**config.mk**
```make
export PLATFORM = asap7
export DESIGN_NAME = alu_pipe
export DESIGN_NICKNAME = d
export VERILOG_FILES = /design/src/rtl/alu_pkg.sv /design/src/rtl/alu_decode.sv /design/src/rtl/alu_pipe.sv
export SDC_FILE = /design/constraint.sdc
export NUM_CORES = 1
export LEC_CHECK = 0
export BUFFER_PORTS_ARGS = -buffer_cell BUFx4_ASAP7_75t_R
export CAP_MARGIN = 20
export CELL_PAD_IN_SITES_DETAIL_PLACEMENT = 1
export CELL_PAD_IN_SITES_GLOBAL_PLACEMENT = 2
export CORE_MARGIN = 3
export CORE_UTILIZATION = 38
export CORNER = BC
export CTS_CLUSTER_DIAMETER = 25
export DETAILED_ROUTE_END_ITERATION = 12
export PLACE_DENSITY_LB_ADDON = 0.08
export SETUP_SLACK_MARGIN = 50.0
export SLEW_MARGIN = 10
export SYNTH_ARGS = -nofsm -noshare
export SYNTH_HDL_FRONTEND = slang
export SYNTH_SLANG_ARGS = --single-unit
```
**constraint.sdc**
```tcl
# times in ps, capacitances in fF
create_clock -name clk -period 500 [get_ports clk]
set_input_delay 100 -clock clk [delete_from_list [all_inputs] [get_ports clk]]
set_output_delay 100 -clock clk [all_outputs]
set_load 0.5 [all_outputs]
```
**src/rtl/alu_pkg.sv**
```systemverilog
`default_nettype none
// ============================================================================
// Module   : alu_pkg
// Brief    : Shared funct3 encodings, FSM state and decoded-op enums for alu_pipe.
// Revision : 1.0 - initial release
// ============================================================================
package alu_pkg;

  localparam logic [2:0] F3_ADD  = 3'b000;
  localparam logic [2:0] F3_SLL  = 3'b001;
  localparam logic [2:0] F3_SLT  = 3'b010;
  localparam logic [2:0] F3_SLTU = 3'b011;
  localparam logic [2:0] F3_XOR  = 3'b100;
  localparam logic [2:0] F3_SRL  = 3'b101;
  localparam logic [2:0] F3_OR   = 3'b110;
  localparam logic [2:0] F3_AND  = 3'b111;

  typedef enum logic [0:0] {
    ST_IDLE  = 1'b0,
    ST_SHIFT = 1'b1
  } state_t;

  typedef enum logic [3:0] {
    OP_ADD  = 4'd0,
    OP_SUB  = 4'd1,
    OP_SLL  = 4'd2,
    OP_SLT  = 4'd3,
    OP_SLTU = 4'd4,
    OP_XOR  = 4'd5,
    OP_SRL  = 4'd6,
    OP_SRA  = 4'd7,
    OP_OR   = 4'd8,
    OP_AND  = 4'd9
  } op_t;

  function automatic logic is_shift(input op_t op);
    return (op == OP_SLL) || (op == OP_SRL) || (op == OP_SRA);
  endfunction

endpackage
`default_nettype wire

```
**src/rtl/alu_decode.sv**
```systemverilog
`default_nettype none
// ============================================================================
// Module   : alu_decode
// Brief    : Combinational instruction-word to ALU operation decoder.
// Revision : 1.0 - initial release
// ============================================================================
module alu_decode
  import alu_pkg::*;
(
  input  logic [31:0] I,
  output op_t         o_op
);

  logic [2:0] w_f3;
  logic       w_alt;
  logic       w_rtype;
  logic       w_unused;

  assign w_f3     = I[14:12];
  assign w_alt    = I[30];
  assign w_rtype  = I[5];
  assign w_unused = ^{I[31], I[29:15], I[11:6], I[4:0]};

  always_comb begin
    o_op = OP_ADD;
    case (w_f3)
      F3_ADD:  o_op = (w_rtype && w_alt) ? OP_SUB : OP_ADD;
      F3_SLL:  o_op = OP_SLL;
      F3_SLT:  o_op = OP_SLT;
      F3_SLTU: o_op = OP_SLTU;
      F3_XOR:  o_op = OP_XOR;
      F3_SRL:  o_op = w_alt ? OP_SRA : OP_SRL;
      F3_OR:   o_op = OP_OR;
      F3_AND:  o_op = OP_AND;
      default: o_op = OP_ADD;
    endcase
  end

endmodule
`default_nettype wire

```
**src/rtl/alu_pipe.sv**
```systemverilog
`default_nettype none
// ============================================================================
// Module   : alu_pipe
// Brief    : Single-stage ALU with valid/ready handshakes. Define
//            ALU_SERIAL_SHIFT_EN for a 1-bit-per-cycle shifter, else barrel.
// Revision : 1.0 - initial release
// ============================================================================
module alu_pipe
  import alu_pkg::*;
#(
  parameter int XLEN = 32,
  parameter int SHW  = $clog2(XLEN)
) (
  input  logic            clk,
  input  logic            rst,
  input  logic            in_valid,
  output logic            in_ready,
  input  logic [XLEN-1:0] rs1,
  input  logic [XLEN-1:0] rs2,
  input  logic [31:0]     I,
  output logic            out_valid,
  input  logic            out_ready,
  output logic [XLEN-1:0] o,
  output logic            busy
);

  op_t             w_op;
  logic [SHW-1:0]  w_shamt;
  logic [XLEN-1:0] w_result;
  logic            w_slot_free;
  logic            w_accept;
  logic            w_drain;
  logic            w_load;
  logic [XLEN-1:0] w_o_nxt;

  alu_decode u_decode (
    .I    (I),
    .o_op (w_op)
  );

  assign w_shamt     = rs2[SHW-1:0];
  assign w_slot_free = !out_valid || out_ready;
  assign w_accept    = in_valid && in_ready;
  assign w_drain     = out_valid && out_ready;

  always_comb begin
    w_result = '0;
    case (w_op)
      OP_ADD:  w_result = rs1 + rs2;
      OP_SUB:  w_result = rs1 - rs2;
      OP_SLL:  w_result = rs1 << w_shamt;
      OP_SLT:  w_result = {{(XLEN-1){1'b0}}, ($signed(rs1) < $signed(rs2))};
      OP_SLTU: w_result = {{(XLEN-1){1'b0}}, (rs1 < rs2)};
      OP_XOR:  w_result = rs1 ^ rs2;
      OP_SRL:  w_result = rs1 >> w_shamt;
      OP_SRA:  w_result = $signed(rs1) >>> w_shamt;
      OP_OR:   w_result = rs1 | rs2;
      OP_AND:  w_result = rs1 & rs2;
      default: w_result = '0;
    endcase
  end

`ifdef ALU_SERIAL_SHIFT_EN
  state_t          r_state;
  state_t          w_state_nxt;
  logic [XLEN-1:0] r_work;
  logic [XLEN-1:0] w_work_nxt;
  logic [SHW-1:0]  r_count;
  logic [SHW-1:0]  w_count_nxt;
  op_t             r_sop;
  op_t             w_sop_nxt;

  function automatic logic [XLEN-1:0] shift1(input logic [XLEN-1:0] v, input op_t op);
    case (op)
      OP_SLL:  return {v[XLEN-2:0], 1'b0};
      OP_SRA:  return {v[XLEN-1], v[XLEN-1:1]};
      default: return {1'b0, v[XLEN-1:1]};
    endcase
  endfunction

  assign in_ready = !rst && (r_state == ST_IDLE) && w_slot_free;
  assign busy     = (r_state == ST_SHIFT);

  always_ff @(posedge clk) begin
    if (rst) begin
      r_state <= ST_IDLE;
      r_work  <= '0;
      r_count <= '0;
      r_sop   <= OP_ADD;
    end else begin
      r_state <= w_state_nxt;
      r_work  <= w_work_nxt;
      r_count <= w_count_nxt;
      r_sop   <= w_sop_nxt;
    end
  end

  always_comb begin
    w_state_nxt = r_state;
    w_work_nxt  = r_work;
    w_count_nxt = r_count;
    w_sop_nxt   = r_sop;
    w_load      = 1'b0;
    w_o_nxt     = w_result;
    case (r_state)
      ST_IDLE: begin
        if (w_accept) begin
          // Zero-amount shifts bypass the FSM and complete like any other op.
          if (is_shift(w_op) && (w_shamt != '0)) begin
            w_state_nxt = ST_SHIFT;
            w_work_nxt  = rs1;
            w_count_nxt = w_shamt;
            w_sop_nxt   = w_op;
          end else begin
            w_load = 1'b1;
          end
        end
      end
      ST_SHIFT: begin
        w_work_nxt  = shift1(r_work, r_sop);
        w_count_nxt = r_count - 1'b1;
        if (r_count == SHW'(1)) begin
          w_state_nxt = ST_IDLE;
          w_load      = 1'b1;
          w_o_nxt     = shift1(r_work, r_sop);
        end
      end
      default: w_state_nxt = ST_IDLE;
    endcase
  end
`else
  assign in_ready = !rst && w_slot_free;
  assign busy     = 1'b0;
  assign w_load   = w_accept;
  assign w_o_nxt  = w_result;
`endif

  // A serial shift can only finish with the output slot empty, because entry
  // required the slot to be free or draining on the accept edge.
  always_ff @(posedge clk) begin
    if (rst) begin
      out_valid <= 1'b0;
      o         <= '0;
    end else if (w_load) begin
      out_valid <= 1'b1;
      o         <= w_o_nxt;
    end else if (w_drain) begin
      out_valid <= 1'b0;
    end
  end

endmodule
`default_nettype wire

```
Word-level counts from Yosys, hierarchy flattened
Index checks and enable logic that the tools add are counted.
Widths: inputs -> output; s select.
{"block": "classes", "bitwise": 3, "reduce_logical": 10, "mux": 6, "shift": 3, "n_eq_ne": 16, "n_lt_le_gt_ge": 2, "n_addsub": 2}
{"operator": "$pmux 32 s10", "n": 1}
{"operator": "$lt 32x32->1", "n": 2}
{"operator": "$add 32x32->32", "n": 1}
{"operator": "$and 32x32->32", "n": 1}
{"operator": "$or 32x32->32", "n": 1}
{"operator": "$pmux 4 s8", "n": 1}
{"operator": "$shl 32x5->32", "n": 1}
{"operator": "$shr 32x5->32", "n": 1}
{"operator": "$sshr 32x5->32", "n": 1}
{"operator": "$sub 32x32->32", "n": 1}
{"operator": "$xor 32x32->32", "n": 1}
{"operator": "$eq 4x3->1 const B", "n": 4}
{"operator": "$eq 3x3->1 const B", "n": 4}
{"operator": "$eq 4x2->1 const B", "n": 2}
{"operator": "$eq 4x4->1 const B", "n": 2}
{"operator": "$eq 3x2->1 const B", "n": 2}
{"operator": "$eq 4x1->1 const B", "n": 1}
{"operator": "$logic_and 1x1->1", "n": 4}
{"operator": "$logic_not 4->1", "n": 1}
{"operator": "$mux 1", "n": 4}
{"operator": "$eq 3x1->1 const B", "n": 1}
{"operator": "$logic_not 3->1", "n": 1}
{"operator": "$logic_not 1->1", "n": 2}
{"operator": "$reduce_bool 2->1", "n": 1}
{"operator": "$logic_or 1x1->1", "n": 1}
{"block": "totals", "input_bits": 100, "reg_bits": 33, "elab_cells": 44, "out_inout_bits": 35}

Depth between registers and ports, before layout
Gate-level depths: netlist of the first run.
{"block": "depth", "word_depth": 5, "mapped_depth": 17, "mapped_depth_nobuf": 16}

Cells and area by module
A second synthesis of the first run with hierarchy kept.
{"block": "hier_totals", "cells_unflattened": 1647, "area_unflattened_um2": 171.082}
{"module": "alu_pipe", "seq_area_each_um2": 9.623, "cells_per_inst": 1633, "instances": 1, "area_each_um2": 169.842}
{"module": "alu_decode", "seq_area_each_um2": 0.000, "cells_per_inst": 14, "instances": 1, "area_each_um2": 1.239}

Least setup slack after synthesis of the first run
No wires, ideal clock.
{"block": "synth_path", "path_type": "input port to flip-flop", "startpoint": "input port rs1[18]", "endpoint": "register o[0]", "path_slack_ps": 61.2, "t_required_ps": 493.1, "t_arrival_ps": 431.9, "stages": 17, "setup_time_ps": 6.9, "n_path_buf": 1, "cell_sequence": "BUFx3 -> XNOR2x2 -> AND2x2 -> AO32x1 -> AOI21x1 -> OA211x2 -> OA21x2 -> AO211x2 -> OA211x2 -> AO21x1 -> FAx1 -> OAI21x1 -> OA211x2 -> OR3x1 -> AO21x1 -> AO221x1 -> OA21x2"}
{"block": "synth_between", "elab_chain_len": 2, "word_cells_on_any_way": 6, "cone_classes": "order compare: 2; shift: 3; mux: 1"}
{"item": "start: declaration", "line": "alu_pipe.sv:18", "rtl": "input logic [XLEN-1:0] rs1,"}
{"item": "$lt 32x32->1 (tied with other cells)", "line": "alu_pipe.sv:53", "rtl": "OP_SLTU: w_result = {{(XLEN-1){1'b0}}, (rs1 < rs2)};"}
{"item": "$pmux 32 s10 *", "line": "alu_pipe.sv:48", "rtl": "case (w_op)"}
{"item": "end signal: assignment", "line": "alu_pipe.sv:146", "rtl": "o <= w_o_nxt;"}
{"item": "end: declaration", "line": "alu_pipe.sv:23", "rtl": "output logic [XLEN-1:0] o,"}
Mark *: on every way between the ends. The rest lies on a longest branch, timed or not.
A chain may end at the register's enable or synchronous reset.

Final worst setup path of the first run
{"block": "layout_path", "startpoint": "input port rs2[0]", "endpoint": "register o[18]"}
{"block": "layout_between", "elab_chain_len": 2, "word_cells_on_any_way": 6, "cone_classes": "add/sub: 2; shift: 3; mux: 1"}
{"item": "start: declaration", "line": "alu_pipe.sv:19", "rtl": "input logic [XLEN-1:0] rs2,"}
{"item": "$sub 32x32->32 (tied with other cells)", "line": "alu_pipe.sv:50", "rtl": "OP_SUB: w_result = rs1 - rs2;"}
{"item": "$pmux 32 s10 *", "line": "alu_pipe.sv:48"}
Marks and branches as above.

==> out/qor.yml, run 1 <==
die:
  core-area_um2: 429
  fp-row-count: 76
  die_w_um: 26.9
  dieArea_um2: 725
  ios: 135
  die_h_um: 26.9
  start_util_pct: 38.8
routing:
  drt-initial-drc-count: 489
  first_pass_iters: 4
  routed_wl_mm: 6.43
  antenna_left: 0
  vias: 16100
  drc: 0
  vias_per_cell: 9.17
  wl_per_cell_um: 3.67
clocking:
  post_cts_resized: 0
  cts_inserted_buffers: 5
  cts_tree: "built"
  clockBufferDepth: 2
  cts_hold_buf: 0
  htree_levels: 2
  clockRootBuffer: "BUFx4"
  clkSlewWorstSetupHoldPaths_ps: 16
  postCtsSetupRepairBufs: 0
  clkSinkCount: 33
  clk_latency_ps: 42
layout:
  fillers: 2930
  area_delta_synth_final_pct: 5.69
  fin_util_pct: 41.0
  drive_gt1_share_pct: 46.3
  fin_area_um2: 176
  multiInputGateArea_um2: 140
  register_area_um2: 9.62
  diodes: 0
  nets: 1702
min_path:
  hp-class: "reg -> reg"
  hp-start: "o[6]"
logic_synthesis:
  syn_area_um2: 166
  synth.area.top_cells: "OA211x2 11%, AO21x1 9.9%, AND2x2 6.8%, OA21x2 6.2%, DFFHQNx1 5.8%"
  synthTopCellsByCount: "188 x AO21x1, 157 x OA211x2, 129 x AND2x2"
  syn_inst: 1580
  async_flop_share_pct: 0
  synthFlopType: "DFFHQNx1"
  yosys_register_bits: 33
  avgSynthCellArea_um2: 0.105
  synth_cell_type_count: 46
  post-synth-top-count-cell: "AO21x1"
  syn_nets: 1683
  yosysTopAreaCellShare_pct: 11.0
  synth_warnings: 1
  synth-seq-area-share_pct: 5.78
  synth_top_area_cell: "OA211x2"
power_and_ir_drop:
  power_switching_mw: 0.353
  pwr-share-clk_pct: 13.8
  finalPower_mw: 0.835
  p_comb_share_pct: 71.9
  irDropWorstVdd_mv: 3.19
  intPower_mw: 0.482
  swShare_pct: 42.3
  seqPwrFrac_pct: 14.2
  p_per_area_mw_per_mm2: 4740
  p_leak_nw: 114
sta:
  rsz0062_at_grt: "no"
  fmax_mhz: 2290
  finalHoldViolCount: 0
  worst_pin_slew_ps: 184
  setup_viol_count_final: 0
  finalMaxSlewViolations: 0
  skew_ps: 1.69
  maxSlewHeadroom_pct: 42.5
  min_period_ps: 436
  fin_crit_sh_pct: 87.2
  fin_setup_tns_ps: 0
critical_path:
  timing.rr.end: "o[25]"
  arrival_ps: 471
  path_class: "in -> reg"
  cp-end-kind: "register"
  crit_required_ps: 535
  worstSetupEndpoint: "o[18]"
  cp-start-kind: "primary input"
  crit_fanout: 58
  reg2reg_depth: 10
  r2r-start: "out_valid"
  reg2reg_slack_ps: 224
  cp-startpoint: "rs2[0]"
global_route:
  grt_overflow_total: 0
  grt_usage_pct: 10.0
  grt_pass1_wl_mm: 8.96
  grt_max_degree: 87
  grt_pass1_vias: 13700
placed_design:
  hpwl_mm: 5.30
  placed_cell_area_um2: 175
  port-buffer-count: 106
  gp_congestion: 0.622
job:
  drv_cap: 0
run_status:
  status: "finished clean"
==> placed cells by master (no fill, tap or decap), types with 5 or more instances in the layout <==
cell	n
OA22x2	6
OR3x1	90
AOI211x1	14
BUFx4	111
OA211x2	157
OR4x1	8
INVx1	121
XNOR2x2	36
AOI221x1	8
OAI21x1	45
OAI22x1	5
AOI21x1	44
OR2x2	37
AO221x1	31
AO21x1	188
AO32x1	16
AO22x1	15
AO31x2	19
AND3x1	38
OA31x2	5
NOR2x1	74
NAND2x1	100
XOR2x2	29
AO211x2	10
DFFHQNx1	33
MAJx2	43
OA21x2	101
BUFx3	37
AND4x1	14
AND2x2	129
==> layer usage <==
| layer | track usage [%] | vias up | routed length (µm) |
|---|---|---|---|
| M1 | - | 5780 | - |
| M2 | 24.2 | 9233 | 2600 |
| M3 | 19.6 | 947 | 3000 |
| M6 | 0 | 0 | 0 |
| M4 | 2.27 | 102 | 635 |
| M5 | 2.12 | 0 | 203 |
| M7 | 0 | - | 0 |
==> worst min path at each step <==
stage | endpoint | depth (start not counted)
3_3_place_gp | o[6] | 2
4_1_cts | o[6] | 2
3_5_place_dp | o[6] | 2
2_1_floorplan | o[6] | 2
5_1_grt | o[3] | 2
6_report | o[6] | 2
==> final cells by class <==
type | count | share of cell area [%]
clock buffer | 8 | 0.804
inverter | 125 | 3.14
multi-input combinational | 1287 | 79.8
sequential | 33 | 5.47
tap | 152 | 2.52
tie | 1 | 0.0249
timing repair buffer | 146 | 8.24
==> stage by stage <==
step / hold WS [ps] / setup slack (ps) / instances
floorplan: 40.9 / 61.2 / 1580
global route: 44.9 / 63.9 / 1752
finish: 42.4 / 63.9 / 1752
global placement: 42.3 / 23.4 / 1744
CTS: 42.6 / 71.5 / 1752
detailed placement: 42.0 / 21.6 / 1744
==> critical path: stages <==
cell	delay [ps]
BUFx4	23
BUFx3	40
NAND2x2	35
FAx1	28
MAJx2	29
MAJx2	25
AO21x1	25
AO21x1	24
OA211x2	29
OR2x2	19
XNOR2x2	21
AO221x1	23
AO21x1	16
==> cell families after synthesis <==
group	after synthesis	synth area share (%)
AO/OA/AOI/OAI	676	47.5
adder cells (fa/ha/maj)	46	3.76
buffers and inverters	259	9.84
XOR/XNOR	65	6.26
AND/OR/NAND/NOR	500	26.8
flip-flops	33	5.78
other	1	0.0263
==> flip-flops by register name (all words and copies together) (netlist names) <==
name and cells:
o 32, out_valid 1
==> power by group through the flow <==
stage	Sequential, mW	Clock [mW]	Combinational (mW)
2_1_floorplan	0.122	0	0.484
3_3_place_gp	0.122	0	0.594
3_5_place_dp	0.122	0	0.596
4_1_cts	0.119	0.118	0.597
5_1_grt	0.119	0.120	0.622
6_report	0.119	0.115	0.600
No activity file was read; power rests on OpenSTA's default activity.
==> inputs of run 2 (changes only) <==
Settings changed: BUFFER_PORTS_ARGS -buffer_cell BUFx4_ASAP7_75t_R to -buffer_cell BUFx2_ASAP7_75t_R.
==> run 2 against run 1 <==
Count of clock-buffer cells in the layout shrank 2. Largest cell class unchanged. Clock power is 18% lower. Core utilization fell by 0.59 points. Sequential cell count stayed put. Critical path type unchanged. Sequential power is essentially flat. Highest routed layer is now M6. Critical path depth is 4 higher. Via count is 0.11% higher. Worst setup slack improved by 6.8 ps. Die area is the same.
==> out/qor.yml, run 2 (synthesis results as in run 1) <==
global_route:
  grt_pass1_vias: 14000  # +2.0%
  grt_overflow_total: 0  # unchanged
  grt_usage_pct: 10.2  # +0.20 points
  grt_pass1_wl_mm: 9.15  # +2.0%
  grt_max_degree: 104  # +20%
clocking:
  cts_hold_buf: 0  # unchanged
  clk_latency_ps: 42  # about the same
  postCtsSetupRepairBufs: 0  # unchanged
  clockRootBuffer: "BUFx4"
  cts_inserted_buffers: 5  # unchanged
  htree_levels: 2  # unchanged
  clockBufferDepth: 2  # unchanged
  cts_tree: "built"
  clkSlewWorstSetupHoldPaths_ps: 19  # +3 ps
  post_cts_resized: 0  # unchanged
  clkSinkCount: 33  # unchanged
critical_path:
  cpPeakStageDelay_ps: 30  # -10 ps
  cp-end-kind: "register"
  crit_required_ps: 543  # +8 ps
  cp_top_family: "compound AO/OA/AOI/OAI gates"
  cp.buffers_inverters: 1  # -1
  arrival_ps: 472  # about the same
  cp_cell_sequence: "BUFx2 -> XOR2x2 -> OR4x1 -> AO21x1 -> AOI211x1 -> AOI211x1 -> OA21x2 -> AO211x2 -> OA211x2 -> AO21x1 -> FAx1 -> OAI21x1 -> OA211x2 -> OR3x1 -> AO21x1 -> AO221x1 -> OA21x2"
  timing.rr.end: "o[27]"
  crit_fanout: 5  # -91%
  cpMostUsedCell: "AO21x1"
  path_class: "in -> reg"
  cp_num_cells: 17  # +4
  r2r-start: "out_valid"
  reg2reg_slack_ps: 242  # +17 ps
  crit_path_top_delay_cell: "OA21x2"
  cp-start-kind: "primary input"
  reg2reg_depth: 9  # -1
sta:
  fmax_mhz: 2330  # +1.6%
  rsz0062_at_grt: "no"
  maxSlewHeadroom_pct: 45.8  # +3.3 points
  finalHoldViolCount: 0  # unchanged
  fin_crit_sh_pct: 85.9  # -1.4 points
  worst_pin_slew_ps: 173  # -10.7 ps
  skew_ps: 1.85  # +0.160 ps
  hold_slack_ps: 42.5  # +0.0618 ps
  finalMaxSlewViolations: 0  # unchanged
  setup_ws_ps: 70.7  # +6.78 ps
  setup_viol_count_final: 0  # unchanged
  fin_setup_tns_ps: 0  # unchanged
  min_period_ps: 429  # -6.78 ps
routing:
  vias_per_cell: 9.13  # -0.41%
  m3_length_mm: 3.05  # +1.6%
  antenna_left: 0  # unchanged
  drt-initial-drc-count: 427  # -13%
  vias: 16100  # +0.11%
  routed_wl_mm: 6.57  # +2.1%
  wl_per_cell_um: 3.73  # +1.6%
  first_pass_iters: 4  # unchanged
  wl_m2_mm: 2.69  # +3.7%
  m4WireLength_um: 625  # -1.6%
  drc: 0  # unchanged
min_path:
  min_path_cells: 2  # unchanged
  hold_path_end: "o[6]"
  hp-class: "reg -> reg"
  hp-start: "o[6]"
placed_design:
  gp_congestion: 0.619  # -0.55%
  hpwl_mm: 5.38  # +1.5%
  port-buffer-count: 106  # unchanged
  dp_slack_ps: 23.5  # +1.88 ps
layout:
  area_delta_synth_final_pct: 4.18
  fillers: 2957  # +0.92%
  drive_gt1_share_pct: 46.6  # +0.30 points
  final_common_cell: "AO21x1"
  final_cell_mix: "188 x AO21x1, 157 x OA211x2, 129 x AND2x2"
  nets: 1711  # +0.53%
  largest_reg_flops: 32  # unchanged
  largest-register: "o"
  biggestRegsByFlops: "o: 32 flops, out_valid: 1 flops"
  diodes: 0  # unchanged
die:
  start_util_pct: 38.8  # unchanged
  fp-row-count: 76  # unchanged
  die_w_um: 26.9  # unchanged
  dieArea_um2: 725  # unchanged
  core-area_um2: 429  # unchanged
  die_h_um: 26.9  # unchanged
  ios: 135  # unchanged
power_and_ir_drop:
  p_per_area_mw_per_mm2: 4630  # -2.5%
  irDropWorstVdd_mv: 3.41  # +7.1%
  p_leak_nw: 111  # -2.6%
job:
  drv_cap: 0  # unchanged
run_status:
  status: "finished clean"
run 2: worst max-delay path by stage:
stage	from	slack (ps)	end
final	rs1[8]	71	o[0]
after global routing	rs1[8]	64	o[0]
after CTS	rs1[8]	74	o[0]
after detailed placement	rs1[8]	24	o[0]
after global placement	rs1[8]	24	o[0]
after floorplan	rs1[18]	61	o[0]
run 2: area by class of cell:
| type | count | area (µm²) | area share (%) |
|---|---|---|---|
| Multi-Input combinational cell | 1287 | 140 | 81.0 |
| Timing Repair Buffer | 155 | 12.3 | 7.07 |
| Sequential cell | 33 | 9.62 | 5.55 |
| Inverter | 125 | 5.53 | 3.19 |
| Tap cell | 152 | 4.43 | 2.56 |
| Clock buffer | 6 | 0.948 | 0.546 |
| Clock inverter | 2 | 0.175 | 0.101 |
| Tie cell | 1 | 0.0437 | 0.0252 |
run 2: tightest hold or removal path, stage by stage (launching register included):
cell and delay (ps):
DFFHQNx1 38, OR3x1 12, NAND2x1 5
run 2: report_power, final:
group / leakage (nW) / total (mW) / switching, mW / internal, mW
combinational: 105 / 0.589 / 0.311 / 0.278
sequential: 5.26 / 0.119 / 0.00484 / 0.114
clock: 0.968 / 0.0942 / 0.0411 / 0.0532
total: 111 / 0.802 / 0.357 / 0.445
run 2: stage by stage:
stage                     utilization [%]  instances  power, mW  cell area (µm²)
after CTS                            40.4       1761      0.801              173
after global placement               40.2       1753      0.705              172
final                                40.4       1761      0.802              173
after global routing                 40.4       1761      0.828              173
after floorplan                         -       1580      0.606              166
after detailed placement             40.2       1753      0.707              172
run 2: per-layer routing:
metal  global-route usage [%]  part of all wire (%)
M6                          0                 0.015
M7                          0                     0
M3                       20.2                    46
M2                       24.4                    41
M5                       2.13                   3.1
M4                       2.37                   9.5
==> inputs of run 3 (changes only) <==
Settings changed: PLACE_DENSITY from default to 0.81, PLACE_DENSITY_LB_ADDON 0.08 to default.
==> run 3 against run 2 <==
Global-route usage is 0.50 points lower. Clock power is 21% higher. Register-to-register slack hardly changed. Worst setup slack worse by 14 ps. Maximum frequency is 3.1% lower. Non-clock buffer count is 7 lower. Sequential share of layout area hardly changed.
==> out/qor.yml, run 3 (synthesis results as in run 1) <==
die:
  die_w_um: 26.9  # unchanged
  dieArea_um2: 725  # unchanged
  core-area_um2: 429  # unchanged
  start_util_pct: 38.8  # unchanged
  ios: 135  # unchanged
  die_h_um: 26.9  # unchanged
  fp-row-count: 76  # unchanged
layout:
  nets: 1704  # -0.41%
  final_cell_mix: "188 x AO21x1, 157 x OA211x2, 129 x AND2x2"
  fin_area_um2: 173  # -0.22%
  drive_gt1_share_pct: 46.4  # -0.23 points
  area_delta_synth_final_pct: 3.95
  largest_reg_flops: 32  # unchanged
  diodes: 0  # unchanged
  biggestRegsByFlops: "o: 32 flops, out_valid: 1 flops"
  final_common_cell: "AO21x1"
  largest-register: "o"
routing:
  routed_wl_mm: 6.26  # -4.8%
  first_pass_iters: 4  # unchanged
  antenna_left: 0  # unchanged
  m3_length_mm: 2.95  # -3.0%
  drt-initial-drc-count: 464  # +8.7%
  wl_per_cell_um: 3.57  # -4.4%
  vias: 16100  # +0.21%
  drc: 0  # unchanged
  wl_m2_mm: 2.30  # -14%
  m4WireLength_um: 715  # +14%
  vias_per_cell: 9.19  # +0.61%
clocking:
  clk_latency_ps: 41  # about the same
  postCtsSetupRepairBufs: 0  # unchanged
  htree_levels: 2  # unchanged
  cts_hold_buf: 0  # unchanged
  post_cts_resized: 0  # unchanged
  clockRootBuffer: "BUFx4"
  clkSlewWorstSetupHoldPaths_ps: 16  # -2 ps
  clockBufferDepth: 2  # unchanged
  clkSinkCount: 33  # unchanged
  cts_inserted_buffers: 5  # unchanged
  cts_tree: "built"
critical_path:
  cp-end-kind: "register"
  crit_path_top_delay_cell: "XOR2x2"
  cp_cell_sequence: "BUFx2 -> XOR2x2 -> OR4x1 -> AO21x1 -> AOI211x1 -> AOI211x1 -> OA21x2 -> AO211x2 -> OA211x2 -> AO21x1 -> FAx1 -> OAI21x1 -> OA211x2 -> OR3x1 -> AO21x1 -> AO221x1 -> OA21x2"
  crit_required_ps: 540  # -2 ps
  arrival_ps: 483  # +11 ps
  cpMostUsedCell: "AO21x1"
  cp-start-kind: "primary input"
  path_class: "in -> reg"
  crit_fanout: 8  # +3
  cpPeakStageDelay_ps: 31  # about the same
power_and_ir_drop:
  irDropWorstVdd_mv: 4.14  # +21%
  p_per_area_mw_per_mm2: 4720  # +2.1%
  finalPower_mw: 0.817  # +1.9%
  swShare_pct: 42.8  # -1.7 points
  seqPwrFrac_pct: 14.5  # -0.3 points
  power_switching_mw: 0.350  # -1.9%
  pwr-share-clk_pct: 13.9  # +2.2 points
  intPower_mw: 0.467  # +5.0%
  p_comb_share_pct: 71.5  # -1.9 points
  p_leak_nw: 111  # -0.21%
placed_design:
  placed_cell_area_um2: 172  # -0.39%
  gp_congestion: 0.641  # +3.7%
  port-buffer-count: 106  # unchanged
  hpwl_mm: 5.09  # -5.3%
run_status:
  status: "finished clean"
global_route:
  grt_pass1_vias: 14000  # -0.064%
  grt_max_degree: 103  # -0.96%
  grt_pass1_wl_mm: 8.79  # -3.9%
  grt_usage_pct: 9.70  # -0.50 points
  grt_overflow_total: 0  # unchanged
sta:
  fmax_mhz: 2260  # -3.1%
  worst_pin_slew_ps: 178  # +4.73 ps
  finalMaxSlewViolations: 0  # unchanged
  rsz0062_at_grt: "no"
  skew_ps: 1.20  # -0.649 ps
  finalHoldViolCount: 0  # unchanged
  min_period_ps: 443  # +13.6 ps
  setup_viol_count_final: 0  # unchanged
  fin_crit_sh_pct: 88.6  # +2.7 points
  fin_setup_tns_ps: 0  # unchanged
  maxSlewHeadroom_pct: 44.3  # -1.5 points
min_path:
  hp-class: "reg -> reg"
job:
  drv_cap: 0  # unchanged
[run 3: area by class of cell]
| cell class | count | area [µm²] |
|---|---|---|
| repair buffers | 148 | 11.6 |
| tie cells | 1 | 0.0437 |
| fillers | 2923 | 256 |
| well taps | 152 | 4.43 |
| inverters | 125 | 5.53 |
| flip-flops and latches | 33 | 9.62 |
| clock buffers | 8 | 1.41 |
| multi-input cells | 1287 | 140 |
[run 3: through the flow]
stage | util (%) | hold slack [ps] | worst slack (ps) | std cells
final | 40.4 | 42.8 | 57.1 | 1754
after global placement | 40.0 | 42.3 | 16.9 | 1746
after floorplan | - | 40.9 | 61.2 | 1580
after global routing | 40.4 | 44.4 | 56.4 | 1754
after detailed placement | 40.0 | 42.8 | 15.3 | 1746
after CTS | 40.4 | 43.2 | 63.5 | 1754
[run 3: path summary, 6_finish.rpt]
check | end | slack, ps | start | cells past startpoint
worst max-delay path | o[0] | 57 | rs1[8] | 17
worst min-delay path | o[6] | 43 | o[6] | 2
worst max register to register | o[27] | 241 | out_valid | 9
worst min register to register | o[6] | 43 | o[6] | 2
[run 3: critical path, delay by kind of cell]
family	cells	cell delay (ps)
fa+ha+maj	1	18
xor+xnor	1	31
simple gates	2	48
buf+inv	1	22
compound gates	12	255
[run 3: layer usage]
metal	part of all wire, %	up-vias	track usage, %
M3	47	1095	19.4
M1	-	5784	-
M5	4.5	2	2.87
M4	11	129	2.72
M2	37	9102	21.8
M7	0	-	0
M6	0.064	0	0
[run 3: power groups by stage]
stage	Clock [mW]	Combinational [mW]	Sequential [mW]
floorplan	0	0.484	0.122
global placement	0	0.574	0.122
detailed placement	0	0.578	0.122
CTS	0.115	0.579	0.119
global route	0.118	0.604	0.119
finish	0.114	0.585	0.119
